File: src/rtl/inst_fetch_queue.sv
// Instruction fetch front-end. It issues word-aligned fetches to a 1-cycle
// synchronous instruction memory and buffers the returned words in a
// show-ahead prefetch FIFO. The CPU consumes instruction/PC pairs over a
// valid/ready handshake and can redirect fetch on taken branches or jumps.
module inst_fetch_queue #(
  parameter int unsigned DEPTH    = 4,
  parameter logic [31:0] RESET_PC = 32'h0000_0000
) (
  input  logic                     clk,
  input  logic                     rst_n,
  input  logic                     redirect,
  input  logic [31:0]              redirect_pc,
  output logic                     imem_req,
  output logic [31:0]              imem_addr,
  input  logic                     imem_rvalid,
  input  logic [31:0]              imem_rdata,
  output logic                     inst_valid,
  output logic [31:0]              inst_data,
  output logic [31:0]              inst_pc,
  input  logic                     inst_ready,
  output logic [$clog2(DEPTH):0]   queue_count
);

  localparam int unsigned XLEN = 32;
  localparam int unsigned AW   = $clog2(DEPTH);
  localparam int unsigned CW   = AW + 1;
  localparam int unsigned CRW  = CW + 1;

  // One FIFO slot: fetched word plus the address it came from.
  typedef struct packed {
    logic [XLEN-1:0] data;
    logic [XLEN-1:0] pc;
  } entry_t;

  // Control state
  logic            run_q;
  logic            inflight_q;
  logic [XLEN-1:0] fetch_pc_q, fetch_pc_d;
  logic [XLEN-1:0] req_pc_q,   req_pc_d;

  // FIFO state
  entry_t          mem_q [DEPTH];
  logic [AW-1:0]   wr_ptr_q, wr_ptr_d;
  logic [AW-1:0]   rd_ptr_q, rd_ptr_d;
  logic [CW-1:0]   count_q,  count_d;

  // Internal handshake strobes
  logic            credit_ok;
  logic            push;
  logic            pop;
  logic [XLEN-1:0] redirect_tgt;
  entry_t          head;
  entry_t          push_entry;

  // Request gating, response acceptance and head presentation.
  always_comb begin
    credit_ok    = ({1'b0, count_q} + CRW'(inflight_q)) < CRW'(DEPTH);
    redirect_tgt = redirect_pc & 32'hFFFF_FFFC;
    imem_req     = run_q && !redirect && credit_ok;
    imem_addr    = fetch_pc_q;
    // Only a response to a request we actually issued is accepted; this
    // drops stale returns that straddle a reset.
    push         = imem_rvalid && inflight_q && !redirect;
    inst_valid   = (count_q != '0);
    pop          = inst_valid && inst_ready && !redirect;
    head         = mem_q[rd_ptr_q];
    inst_data    = inst_valid ? head.data : '0;
    inst_pc      = inst_valid ? head.pc   : '0;
    queue_count  = count_q;
    push_entry   = '{data: imem_rdata, pc: req_pc_q};
  end

  // Next-state for fetch PC, request PC capture and FIFO pointers.
  always_comb begin
    fetch_pc_d = fetch_pc_q;
    req_pc_d   = req_pc_q;
    wr_ptr_d   = wr_ptr_q;
    rd_ptr_d   = rd_ptr_q;
    count_d    = count_q;

    if (imem_req) begin
      req_pc_d = fetch_pc_q;
    end

    if (redirect) begin
      // Redirect wins over every other update: flush and retarget.
      fetch_pc_d = redirect_tgt;
      wr_ptr_d   = '0;
      rd_ptr_d   = '0;
      count_d    = '0;
    end else begin
      if (imem_req) begin
        fetch_pc_d = fetch_pc_q + XLEN'(4);
      end
      if (push) begin
        wr_ptr_d = wr_ptr_q + AW'(1);
      end
      if (pop) begin
        rd_ptr_d = rd_ptr_q + AW'(1);
      end
      unique case ({push, pop})
        2'b10:   count_d = count_q + CW'(1);
        2'b01:   count_d = count_q - CW'(1);
        default: count_d = count_q;
      endcase
    end
  end

  // Control and pointer registers with asynchronous reset.
  always_ff @(posedge clk or negedge rst_n) begin
    if (!rst_n) begin
      run_q      <= 1'b0;
      inflight_q <= 1'b0;
      fetch_pc_q <= RESET_PC;
      req_pc_q   <= RESET_PC;
      wr_ptr_q   <= '0;
      rd_ptr_q   <= '0;
      count_q    <= '0;
    end else begin
      run_q      <= 1'b1;
      inflight_q <= imem_req;
      fetch_pc_q <= fetch_pc_d;
      req_pc_q   <= req_pc_d;
      wr_ptr_q   <= wr_ptr_d;
      rd_ptr_q   <= rd_ptr_d;
      count_q    <= count_d;
    end
  end

  // FIFO storage; contents are masked at the outputs while empty, so no reset.
  always_ff @(posedge clk) begin
    if (push) begin
      mem_q[wr_ptr_q] <= push_entry;
    end
  end

endmodule

File: config.mk
export PLATFORM = ihp-sg13g2
export DESIGN_NAME = inst_fetch_queue
export DESIGN_NICKNAME = d
export VERILOG_FILES = /design/src/rtl/inst_fetch_queue.sv
export SDC_FILE = /design/constraint.sdc
export NUM_CORES = 1
export LEC_CHECK = 0
export ABC_CLOCK_PERIOD_IN_PS = 1300
export BUFFER_PORTS_ARGS = -buffer_cell sg13g2_buf_4
export CORE_ASPECT_RATIO = 1.1
export CORE_MARGIN = 25
export CORE_UTILIZATION = 52
export CTS_CLUSTER_DIAMETER = 40
export CTS_CLUSTER_SIZE = 8
export DETAILED_ROUTE_END_ITERATION = 8
export PLACE_DENSITY = 0.81
export SETUP_SLACK_MARGIN = 0.15
export SLEW_MARGIN = 5
export SYNTH_ARGS = -nofsm -noshare
export SYNTH_HDL_FRONTEND = slang
export SYNTH_SLANG_ARGS = --single-unit
File: constraint.sdc
create_clock -name clk -period 1.3 [get_ports clk]
set_clock_uncertainty 0.2 [all_clocks]
set_input_delay 0.13 -clock clk [delete_from_list [all_inputs] [get_ports clk]]
set_output_delay 0.13 -clock clk [all_outputs]
set_load 0.005 [all_outputs]
# Word-level counts from Yosys, hierarchy flattened
# Memory sizes are Yosys's and may differ from the RTL's.
# Index checks and enable logic that the tools add are counted.
# Widths: inputs -> output; s select.
# op_classes
add_sub_neg,6
order_cmp,1
n_eq_ne,2
mux,12
reduce_logical,12
# op_table
operator,count
$mux 32,4
$add 32x3->32 const B,1
$mux 2,4
$logic_and 1x1->1,6
$pmux 3 s2,1
$reduce_bool 2->1,3
$reduce_bool 3->1,2
$add 2x1->2 const B,2
$add 3x1->4,1
$lt 4x3->1 const B,1
$add 3x1->3 const B,1
$mux 3,1
$sub 3x1->3 const B,1
$eq 2x1->1 const B,1
$eq 2x2->1 const B,1
$mux 1,2
$logic_not 1->1,1
# totals
regBits,73
ram_bits,256
input_bits,69
output_inout_bits,101
word_cells,41
mem_count,1
# mem_list
name,depth,word_bits,rd,rd_clocked_by_memory_dff,write_ports,line,rtl
mem_q,4,64,1,0,1,42,entry_t mem_q [DEPTH];

# Depth between registers and ports, before layout
# Gate-level depths: netlist (run 1).
# depth
word_depth,6
ltp_mapped,9

# Worst setup path after synthesis (run 1)
# Ideal clock, no wire load.
# synth_timing
path_kind,register to register
start,"reg fetch_pc_q[9], in the netlist imem_addr[9]"
end,"reg fetch_pc_q[28], in the netlist imem_addr[28]"
setup_time_ns,0.126
arrival_ns,1.091
required_time_ns,0.974
setup_slack_ns,-0.117
path_stages_with_launch,8
path_buffers,2
path_cell_list,dfrbpq_1 buf_8 nand3_1 buf_2 nor4_2 nand4_1 o21ai_1 nand3_1
# synth_via
elab_chain_cells,3
# synth_lines
element,line,rtl
"start, declared",38,"logic [XLEN-1:0] fetch_pc_q, fetch_pc_d;"
"start signal, assigned",122,fetch_pc_q <= fetch_pc_d;
$add 32x3->32,93,fetch_pc_d = fetch_pc_q + XLEN'(4);
$mux 32,92,if (imem_req) begin
$mux 32,85,if (redirect) begin
# Every way passes these cells. The select of a mux whose other input is x is not followed.
# A chain may end at the register's enable or synchronous reset.

# Worst setup path after layout (run 1)
# layout_timing
start,"reg count_q[0], in the netlist queue_count[0]"
end,"reg fetch_pc_q[14], in the netlist imem_addr[14]"
# layout_via
elab_chain_cells,4
# layout_lines
element,line,rtl
"start, declared",45,"logic [CW-1:0] count_q, count_d;"
"start signal, assigned",126,count_q <= count_d;
$add 3x1->4,57,"credit_ok = ({1'b0, count_q} + CRW'(inflight_q)) < CRW'(DEPTH);"
$lt 4x3->1,57,
$logic_and 1x1->1,59,imem_req = run_q && !redirect && credit_ok;
$reduce_bool 2->1 (no line),n/a,
# Every way passes these cells.

==> results of run 1 <==
-- worst max-delay path: cells and delay by family (launching register included) --
kind	cells	cell delay [ns]
and+or+nand+nor	3	0.39
AOI/OAI and AO/OA	2	0.13
buffers and inverters	7	0.53
DFF	1	0.20
-- cells in the final DEF, fill, tap and decap left out, types with 20 or more instances in the layout --
cell,n
buf_4,168
buf_2,47
and2_1,59
nor2_1,20
mux2_1,262
mux4_1,62
dfrbpq_1,300
tiehi,249
buf_8,95
inv_1,31
o21ai_1,45
buf_16,147
buf_1,90
nand2_1,21
nand2_2,20
nand3_1,22
dlygate4sd3_1,64
-- logic make-up after synthesis --
logic type | Yosys count | share of synthesized area (%)
and+or+nand+nor | 213 | 7.31
muxes | 324 | 27.0
other | 2 | 0.0550
DFF | 317 | 58.9
AOI/OAI and AO/OA | 83 | 3.06
buffers and inverters | 110 | 3.24
xor gates and xnor gates | 9 | 0.495
-- metal layers --
| layer | routed length (um) | part of all wire, % |
|---|---|---|
| Metal2 | 38700 | 56 |
| Metal3 | 26000 | 37 |
| Metal4 | 4690 | 6.7 |
| Metal5 | 37 | 0.053 |
-- worst max-delay path by stage --
stage,cells after the start,endpoint,slack (ns),from
6_report,12,imem_addr[14],-0.30,queue_count[0]
5_1_grt,12,imem_addr[14],-0.39,queue_count[0]
4_1_cts,6,inst_data[12],-0.28,rd_ptr_q[0]
3_5_place_dp,6,imem_addr[25],-0.12,imem_addr[16]
3_3_place_gp,6,imem_addr[26],-0.07,imem_addr[18]
2_1_floorplan,6,imem_addr[27],-0.05,imem_addr[12]
-- power by group through the flow --
stage                     sequential (mW)  combinational (mW)  clock, mW
final                                15.2                3.77       11.2
after global routing                 15.3                3.98       11.6
after CTS                            15.1                3.26       11.0
after detailed placement             15.2                2.76          0
after global placement               15.2                2.72          0
after floorplan                      15.0                1.74          0
-- cell type report --
| type | instances | area share (%) |
|---|---|---|
| Multi-Input combinational cell | 629 | 24.6 |
| Clock inverter | 33 | 0.617 |
| Clock buffer | 74 | 7.30 |
| Tie cell | 253 | 4.42 |
| Timing Repair Buffer | 538 | 25.2 |
| Sequential cell | 317 | 37.5 |
| Inverter | 24 | 0.359 |
-- metrics by stage --
step           cells  power (mW)  TNS, ns  setup slack, ns  util, %
2_1_floorplan   1309        16.8   -0.182          -0.0517        -
3_3_place_gp    1590        17.9   -0.656          -0.0743     65.0
3_5_place_dp    1590        18.0    -2.00           -0.118     65.0
4_1_cts         1815        29.4   -18.16           -0.277     79.0
5_1_grt         1868        30.9   -62.57           -0.394     82.7
6_report        1868        30.2   -41.64           -0.301     82.7
-- flip-flops by register name, summed over array words and instances (netlist names) --
| name | cells |
|---|---|
| wr_ptr_q | 2 |
| queue_count | 3 |
| run_q | 1 |
| rd_ptr_q | 2 |
| mem_q | 248 |
| imem_addr | 30 |
| req_pc_q | 30 |
| inflight_q | 1 |
-- what timing repair did --
item / CTS / global route
hold endpoints to repair: 194 / 0
setup buffers: 53 / 53
pin swaps: 58 / 53
endpoints found under the setup margin: 377 / 398
resized for setup: 227 / 152
hold buffers: 65 / 0
==> flow_metrics.env, run 1 <==
export IMPL_slew_violations=0
export IMPL_totalWireLength_um=69500
export IMPL_r2r_slack_ns=-0.30
export IMPL_antennaDiodeCount=0
export IMPL_h_tree_depth=3
export IMPL_coreArea_sq_um=50200
export IMPL_route_detailed_drc=0
export IMPL_regToRegStartpoint="queue_count[0]"
export IMPL_r2r_end="imem_addr[14]"
export IMPL_dieArea_sq_um=75800
export IMPL_startpoint_type="flop"
export IMPL_yosysMostFrequentCell="dfrbpq_1"
export IMPL_nFillCells=1343
export IMPL_route_vias_total=11800
export IMPL_finalCriticalPeriod_ns=1.60
export IMPL_synth_ff_type="dfrbpq_1"
export IMPL_overflow=0
export IMPL_hp_class="in2reg"
export IMPL_place_congestion=0.549
export IMPL_metal3_usage_pct=14.4
export IMPL_violations="setup timing"
export IMPL_synth_area_per_cell_sq_um=24.9
export IMPL_cts_buffers=63
export IMPL_num_rows=62
export IMPL_drv_cap=0
export IMPL_whs_ns=0.0535
export IMPL_min_from="redirect"
export IMPL_power_switching_mw=5.65
export IMPL_drive_above_1_share_pct=29.8
export IMPL_first_global_vias=11500
export IMPL_syn_area_sq_um=26400
export IMPL_seq_area_sq_um=15600
export IMPL_status="finished with violations"
export IMPL_drv_fanout=0
export IMPL_maxSlewHeadroom_pct=91.0
export IMPL_ys_warn_count=1
export IMPL_reg2regPathDepth=12
export IMPL_p_comb_share_pct=12.5
export IMPL_pwr_share_clk_pct=37.1
export IMPL_endpoint_kind="flop"
export IMPL_grt_util_metal2_pct=26.1
export IMPL_root_buffer="buf_8"
export IMPL_dieWidth_um=265
export IMPL_worstMarginPinSlew_ns=0.226
export IMPL_cpPeakStageDelay_ns=0.20
export IMPL_cp_cell_sequence="buf_8, buf_16, nand3_1, nand3_1, buf_1, buf_8, buf_16, buf_16, buf_16, a21oi_2, o21ai_1, nand3_1"
export IMPL_arrival_ns=1.60
export IMPL_worstPathMaxFanout=5
export IMPL_netlist_area_leader_share_pct=58.9
export IMPL_taps=0
export IMPL_yosys_top_cells_count="dfrbpq_1 (317), mux2_1 (262), and2_1 (66), mux4_1 (62), buf_1 (47)"
export IMPL_nets=1895
export IMPL_grt_max_degree=9
export IMPL_wl_per_cell_um=37.2
export IMPL_cts_sinks=317
export IMPL_power_density_nw_per_um2=728
export IMPL_fmax_mhz=625
export IMPL_initial_core_util_pct=52.6
export IMPL_ys_types=31
export IMPL_ys_top_cells_by_area="dfrbpq_1 (59%), mux2_1 (18%), mux4_1 (9.0%), and2_1 (2.3%), o21ai_1 (1.5%)"
export IMPL_fin_area_sq_um=41500
export IMPL_ios=170
export IMPL_dr_pass1_iters=5
export IMPL_synth_seq_cells=317
export IMPL_finalHoldViolCount=0
export IMPL_port_buffers=163
export IMPL_power_leakage_nw=1100
export IMPL_antenna_left=0
export IMPL_intPower_mw=24.6
export IMPL_worstSetupPathType="reg2reg"
export IMPL_cts_buffer_depth=3
export IMPL_cpMostUsedCell="buf_16"
export IMPL_clk_pin_slew_ns=0.03
export IMPL_worst_hold_path_endpoint="rd_ptr_q[0]"
export IMPL_seq_area_frac_synth_pct=58.9
export IMPL_drtIter0Drc=953
export IMPL_whs_path_depth=3
export IMPL_grt_antenna_before_repair=0
export IMPL_vias_per_cell=6.29
export IMPL_setup_slack_ns=-0.301
export IMPL_area_delta_synth_final_pct=57.3
export IMPL_syn_inst=1058
export IMPL_grt_util_all_layers_pct=9.95
export IMPL_fin_crit_sh_pct=123
export IMPL_synth_top_area_cell="dfrbpq_1"
export IMPL_crit_required_ns=1.30
export IMPL_grt_busiest_layer="Metal2"
export IMPL_irDropWorstVdd_v=0.00974
export IMPL_seqPwrFrac_pct=50.4
export IMPL_slowest_stage="dfrbpq_2"
export IMPL_clkLatencyLatePin_ns=0.34
export IMPL_dieHeight_um=286
export IMPL_hpwl_um=38300
export IMPL_p_sw_share_pct=18.7
export IMPL_finalSetupViolCount=368
export IMPL_place_area_sq_um=32600
export IMPL_gr_usage_metal4_pct=0.590
export IMPL_grt_pass1_wl_um=87100
export IMPL_rsz0062_at_grt="yes"
export IMPL_multi_input_area_sq_um=10200
export IMPL_cts_tree="done"
No activity file was read; power rests on OpenSTA's default activity.
==> run 2, diff against run 1 <==
--- a/config.mk
+++ b/config.mk
@@ -7,13 +7,15 @@
 export LEC_CHECK = 0
 export ABC_CLOCK_PERIOD_IN_PS = 1300
 export BUFFER_PORTS_ARGS = -buffer_cell sg13g2_buf_4
+export CELL_PAD_IN_SITES_DETAIL_PLACEMENT = 1
+export CELL_PAD_IN_SITES_GLOBAL_PLACEMENT = 1
 export CORE_ASPECT_RATIO = 1.1
 export CORE_MARGIN = 25
-export CORE_UTILIZATION = 52
+export CORE_UTILIZATION = 40
 export CTS_CLUSTER_DIAMETER = 40
 export CTS_CLUSTER_SIZE = 8
 export DETAILED_ROUTE_END_ITERATION = 8
-export PLACE_DENSITY = 0.81
+export PLACE_DENSITY = 0.75
 export SETUP_SLACK_MARGIN = 0.15
 export SLEW_MARGIN = 5
 export SYNTH_ARGS = -nofsm -noshare
==> flow_metrics.env, run 2 (synthesis gave the netlist of run 1 again) <==
export IMPL_drtIter0Drc=560
export IMPL_clkLatencyLatePin_ns=0.40
export IMPL_overflow=0
export IMPL_drv_cap=0
export IMPL_area_delta_synth_final_pct=56.9
export IMPL_violations="fanout limit, setup timing"
export IMPL_vias_per_cell=5.85
export IMPL_drive_above_1_share_pct=29.8
export IMPL_nFillCells=3419
export IMPL_cts_buffers=80
export IMPL_hp_class="in2reg"
export IMPL_critical_path_top_delay_family="buffers and inverters"
export IMPL_multi_input_area_sq_um=10200
export IMPL_worstPathMaxFanout=8
export IMPL_cts_tree="done"
export IMPL_regMostFlops="mem_q"
export IMPL_metal3WireLength_um=26200
export IMPL_dieWidth_um=295
export IMPL_cpPeakStageDelay_ns=0.21
export IMPL_first_global_vias=12000
export IMPL_route_detailed_drc=0
export IMPL_num_rows=70
export IMPL_totalWireLength_um=66200
export IMPL_clk_pin_slew_ns=0.02
export IMPL_root_buffer="buf_8"
export IMPL_worstMarginPinSlew_ns=0.226
export IMPL_route_vias_total=10800
export IMPL_hpwl_um=42400
export IMPL_metal2Wirelength_um=38500
export IMPL_taps=0
export IMPL_cts_sinks=317
export IMPL_startpoint_type="flop"
export IMPL_grt_antenna_before_repair=0
export IMPL_worstSetupPathType="reg2out"
export IMPL_slew_violations=0
export IMPL_fmax_mhz=599
export IMPL_seq_area_sq_um=15600
export IMPL_dieArea_sq_um=94200
export IMPL_setup_slack_ns=-0.369
export IMPL_fin_area_sq_um=41400
export IMPL_initial_core_util_pct=40.8
export IMPL_rsz0062_at_grt="yes"
export IMPL_cp_num_buf_inv=5
export IMPL_dr_pass1_iters=4
export IMPL_cpMostUsedCell="buf_16"
export IMPL_crit_required_ns=0.97
export IMPL_place_congestion=0.508
export IMPL_fin_crit_sh_pct=128
export IMPL_finalCriticalPeriod_ns=1.67
export IMPL_wl_per_cell_um=35.9
export IMPL_layout_cells_most_common="dfrbpq_1"
export IMPL_largest_reg_flops=248
export IMPL_dr_wl_metal4_um=1500
export IMPL_grt_max_degree=17
export IMPL_drv_fanout=1
export IMPL_antennaDiodeCount=0
export IMPL_port_buffers=163
export IMPL_most_common_layout_cells="dfrbpq_1 (299), mux2_1 (262), tiehi (249)"
export IMPL_slowest_stage="dfrbpq_2"
export IMPL_power_total_mw=32.5
export IMPL_grt_util_all_layers_pct=9.05
export IMPL_status="finished with violations"
export IMPL_endpoint_kind="output pin"
export IMPL_finalHoldViolCount=0
export IMPL_arrival_ns=1.34
export IMPL_place_area_sq_um=32400
export IMPL_finalSetupViolCount=312
export IMPL_cts_buffer_depth=3
export IMPL_power_leakage_nw=1740
export IMPL_ios=170
export IMPL_power_density_nw_per_um2=785
export IMPL_cp_cell_sequence="buf_16, buf_16, buf_8, buf_16, mux4_1, and2_1, buf_4"
export IMPL_irDropWorstVdd_v=0.0135
export IMPL_maxSlewHeadroom_pct=91.0
export IMPL_antenna_left=0
export IMPL_coreArea_sq_um=64600
export IMPL_grt_pass1_wl_um=97200
export IMPL_h_tree_depth=4
export IMPL_nets=1878
export IMPL_dieHeight_um=319
-- run 2: cell count changes in the layout (fill, tap and decap cells not counted), moves of 2 or more --
| cell | delta |
|---|---|
| a21oi_1 | -2 |
| a21oi_2 | +2 |
| buf_1 | -18 |
| buf_16 | -2 |
| buf_2 | -4 |
| buf_4 | -4 |
| buf_8 | +10 |
| dlygate4sd3_1 | +3 |
| inv_1 | +4 |
| inv_4 | -8 |
| nand2_1 | +2 |
| nand2_2 | -2 |
-- run 2: worst paths after layout --
kind	from	endpoint	slack [ns]	cells past startpoint
setup / recovery	rd_ptr_q[0]	inst_pc[4]	-0.37	7
hold / removal	imem_rvalid	wr_ptr_q[0]	0.06	5
setup reg to reg	queue_count[0]	queue_count[1]	-0.30	13
hold reg to reg	mem_q[0][3]	mem_q[0][3]	0.12	1
max in group asynchronous	rst_n	req_pc_q[26]	0.38	4
min in group asynchronous	rst_n	imem_addr[26]	0.14	2
-- run 2: area by class of cell --
class,instances,area share (%)
clock buffer,92,9.56
clock inverter,28,0.456
inverter,24,0.346
multi-input combinational,629,24.7
sequential,317,37.6
tie,253,4.44
timing repair buffer,504,22.9
-- run 2: repair_timing --
action | in CTS | in global routing
pin swaps | 50 | 33
cloned | 0 | 0
hold endpoints to repair | 204 | 0
endpoints found under the setup margin | 402 | 410
setup buffers | 45 | 26
gates resized for setup | 286 | 52
hold buffers | 67 | 0
-- run 2: power by group --
| group | total (mW) | switching, mW | internal (mW) |
|---|---|---|---|
| Clock | 13.7 | 3.92 | 9.80 |
| Combinational | 3.58 | 1.28 | 2.30 |
| Sequential | 15.2 | 0.541 | 14.6 |
-- run 2: layer usage --
metal | track usage, % | share of wire (%) | vias up
Metal1 | - | - | 5458
Metal2 | 24.0 | 58 | 5163
Metal5 | 0 | 0.0015 | -
Metal3 | 13.0 | 40 | 182
Metal4 | 0.212 | 2.3 | 2
-- run 2: per-stage QoR --
step	hold WS, ns	worst slack [ns]	setup TNS [ns]	std cells	utilization (%)
floorplan	0.0270	-0.0517	-0.182	1309	-
global placement	0.108	-0.0926	-0.756	1589	50.2
detailed placement	0.109	-0.115	-1.67	1589	50.2
CTS	-0.0354	-0.367	-25.95	1821	62.9
global route	0.0381	-0.464	-58.54	1847	64.0
finish	0.0622	-0.369	-35.39	1847	64.0
-- run 2: worst reg2reg max path, stage by stage, from the launching register on --
cell and delay, ns:
dfrbpq_2 0.19, buf_8 0.08, buf_2 0.08, buf_2 0.08, buf_2 0.07, buf_2 0.08, buf_8 0.08, buf_8 0.07
buf_8 0.08, buf_16 0.07, o21ai_1 0.05, o21ai_1 0.09, a221oi_1 0.18, nor2_1 0.08
==> run 3, diff against run 2 <==
--- a/config.mk
+++ b/config.mk
@@ -5,17 +5,18 @@
 export SDC_FILE = /design/constraint.sdc
 export NUM_CORES = 1
 export LEC_CHECK = 0
+export ABC_AREA = 1
 export ABC_CLOCK_PERIOD_IN_PS = 1300
 export BUFFER_PORTS_ARGS = -buffer_cell sg13g2_buf_4
 export CELL_PAD_IN_SITES_DETAIL_PLACEMENT = 1
 export CELL_PAD_IN_SITES_GLOBAL_PLACEMENT = 1
 export CORE_ASPECT_RATIO = 1.1
 export CORE_MARGIN = 25
-export CORE_UTILIZATION = 40
+export CORE_UTILIZATION = 42
 export CTS_CLUSTER_DIAMETER = 40
 export CTS_CLUSTER_SIZE = 8
 export DETAILED_ROUTE_END_ITERATION = 8
-export PLACE_DENSITY = 0.75
+export PLACE_DENSITY = 0.82
 export SETUP_SLACK_MARGIN = 0.15
 export SLEW_MARGIN = 5
 export SYNTH_ARGS = -nofsm -noshare
==> flow_metrics.env, run 3 <==
export IMPL_ys_warn_count=1
export IMPL_setup_tns_ns=-83.31
export IMPL_seqPwrFrac_pct=37.4
export IMPL_h_tree_depth=4
export IMPL_first_global_vias=16700
export IMPL_synth_seq_cells=317
export IMPL_status="finished with violations"
export IMPL_grt_util_all_layers_pct=13.4
export IMPL_regToRegStartpoint="imem_addr[2]"
export IMPL_antennaDiodeCount=0
export IMPL_finalSetupViolCount=377
export IMPL_r2r_slack_ns=-1.00
export IMPL_regMostFlops="mem_q"
export IMPL_setup_slack_ns=-1.00
export IMPL_syn_inst=1717
export IMPL_grt_max_degree=17
export IMPL_coreArea_sq_um=62800
export IMPL_maxSlewHeadroom_pct=89.2
export IMPL_finalHoldViolCount=1
export IMPL_metal3_usage_pct=17.0
export IMPL_worstMarginPinSlew_ns=0.270
export IMPL_fin_crit_sh_pct=177
export IMPL_dieWidth_um=292
export IMPL_intPower_mw=32.7
export IMPL_cts_buffers=77
export IMPL_drv_cap=0
export IMPL_port_buffers=163
export IMPL_multi_input_area_sq_um=10800
export IMPL_area_delta_synth_final_pct=78.2
export IMPL_drtIter0Drc=1891
export IMPL_endpoint_kind="flop"
export IMPL_startpoint_type="flop"
export IMPL_p_comb_share_pct=30.7
export IMPL_pwr_share_clk_pct=31.9
export IMPL_slowest_stage="nand4_1"
export IMPL_totalWireLength_um=119000
export IMPL_grt_util_metal2_pct=38.0
export IMPL_overflow=0
export IMPL_crit_required_ns=1.38
export IMPL_min_from="imem_rvalid"
export IMPL_worstSetupPathType="reg2reg"
export IMPL_arrival_ns=2.39
export IMPL_worstPathMaxFanout=4
export IMPL_p_sw_share_pct=27.2
export IMPL_cp_cell_sequence="nand2_2, nor3_2, nand4_1, buf_4, nor3_2, nand4_1, nor3_2, nand4_1, buf_4, nor3_2, nand2_1, nand2_1, nand3_1, nand2_1"
export IMPL_yosysMostFrequentCell="o21ai_1"
export IMPL_power_switching_mw=12.2
export IMPL_most_common_layout_cells="o21ai_1 (360), dfrbpq_1 (307), tiehi (249)"
export IMPL_drive_above_1_share_pct=32.5
export IMPL_rsz0062_at_grt="yes"
export IMPL_num_rows=69
export IMPL_whs_ns=-0.0197
export IMPL_ys_types=26
export IMPL_numPlacedInstances=2319
export IMPL_seq_area_frac_synth_pct=57.6
export IMPL_hpwl_um=48200
export IMPL_irDropWorstVdd_v=0.0123
export IMPL_grt_pass1_wl_um=140000
export IMPL_synth_ff_type="dfrbpq_1"
export IMPL_cpMostUsedCell="nor3_2"
export IMPL_initial_core_util_pct=42.9
export IMPL_drv_fanout=1
export IMPL_antenna_left=0
export IMPL_dieHeight_um=316
export IMPL_clkLatencyLatePin_ns=0.42
export IMPL_reg2regPathDepth=14
export IMPL_clk_pin_slew_ns=0.03
export IMPL_cts_sinks=317
export IMPL_cts_tree="done"
export IMPL_dieArea_sq_um=92100
export IMPL_hp_class="in2reg"
export IMPL_finalCriticalPeriod_ns=2.30
export IMPL_ios=170
export IMPL_wl_per_cell_um=45.0
export IMPL_cts_buffer_depth=3
export IMPL_cpPeakStageDelay_ns=0.22
export IMPL_layout_cells_most_common="o21ai_1"
export IMPL_violations="hold timing, fanout limit, setup timing"
export IMPL_nets=2688
export IMPL_route_vias_total=18300
export IMPL_fmax_mhz=434
export IMPL_whs_path_depth=6
export IMPL_grt_antenna_before_repair=0
export IMPL_slew_violations=0
export IMPL_largest_reg_flops=248
export IMPL_ys_top_cells_by_area="dfrbpq_1 (58%), o21ai_1 (12%), nand2_1 (8.4%), a21oi_1 (4.8%), nand2b_1 (4.3%)"
export IMPL_dr_pass1_iters=5
export IMPL_taps=0
export IMPL_netlist_area_leader_share_pct=57.6
export IMPL_route_detailed_drc=0
export IMPL_gr_usage_metal4_pct=1.24
export IMPL_place_congestion=0.521
export IMPL_seq_area_sq_um=15500
export IMPL_vias_per_cell=6.90
export IMPL_r2r_end="imem_addr[31]"
export IMPL_power_leakage_nw=1170
export IMPL_synth_area_per_cell_sq_um=15.7
export IMPL_power_density_nw_per_um2=933
export IMPL_utilization_pct=76.5
export IMPL_stdcell_count=2655
export IMPL_nFillCells=3369
export IMPL_root_buffer="buf_8"
export IMPL_synth_top_area_cell="dfrbpq_1"
export IMPL_yosys_top_cells_count="o21ai_1 (360), dfrbpq_1 (317), nand2_1 (313), inv_1 (161), a21oi_1 (142)"
export IMPL_grt_busiest_layer="Metal2"
export IMPL_syn_area_sq_um=27000
export IMPL_worst_hold_path_endpoint="wr_ptr_q[1]"
## run 3: cells by family after synthesis
family	share of synthesized area (%)
buf+inv	6.83
compound gates	18.0
other cells	0.0538
simple gates	16.9
xor+xnor	0.592
flops	57.6
## run 3: metal layers
metal / wire (um) / part of all wire, % / vias up
Metal3: 41600 / 35 / 1337
Metal2: 65300 / 55 / 9425
Metal1: - / - / 7537
Metal5: 91 / 0.076 / -
Metal4: 12500 / 10 / 16
## run 3: power groups by stage
stage	clock network (mW)	logic (mW)	registers, mW
after global placement	0	7.55	16.4
after detailed placement	0	7.81	16.4
after global routing	14.7	14.5	16.9
after CTS	13.8	11.3	16.4
final	14.3	13.8	16.8
after floorplan	0	3.61	16.2
## run 3: how the worst max path moves through the flow
stage                       from       endpoint  slack, ns  depth (start not counted)
global placement    imem_addr[3]  imem_addr[22]      -0.50                         12
floorplan           imem_addr[3]  imem_addr[27]      -0.71                         13
detailed placement  imem_addr[4]  imem_addr[31]      -0.58                         13
CTS                 imem_addr[3]  imem_addr[31]      -0.58                         13
global route        imem_addr[2]  imem_addr[31]      -1.11                         14
finish              imem_addr[2]  imem_addr[31]      -1.00                         14
## run 3: stage by stage
step	cell area [sq um]	total power, mW	setup slack [ns]
4_1_cts	43600	41.5	-0.578
3_3_place_gp	33600	23.9	-0.495
2_1_floorplan	29200	19.8	-0.707
3_5_place_dp	33600	24.2	-0.581
5_1_grt	48100	46.0	-1.11
6_report	48100	44.9	-1.00
## run 3: timing repair
| item | 4_1_cts | 5_1_grt |
|---|---|---|
| endpoints found under the setup margin | 396 | 410 |
| setup buffers | 80 | 78 |
| hold endpoints to repair | 200 | 8 |
| resized for setup | 476 | 408 |
| hold buffers | 64 | 2 |
| pin swaps | 126 | 122 |
## run 3: cell type report
cell class	instances	area share (%)
multi-input combinational	1106	22.4
sequential	317	32.3
tie	253	3.82
inverter	166	2.01
clock buffer	91	8.19
clock inverter	24	0.347
timing repair buffer	698	30.9
## run 3: critical path: cells and delay by family, from the launching register on
family	cells	cell delay [ns]
buffers and inverters	2	0.25
AND/OR/NAND/NOR	12	1.51
flip-flops	1	0.21
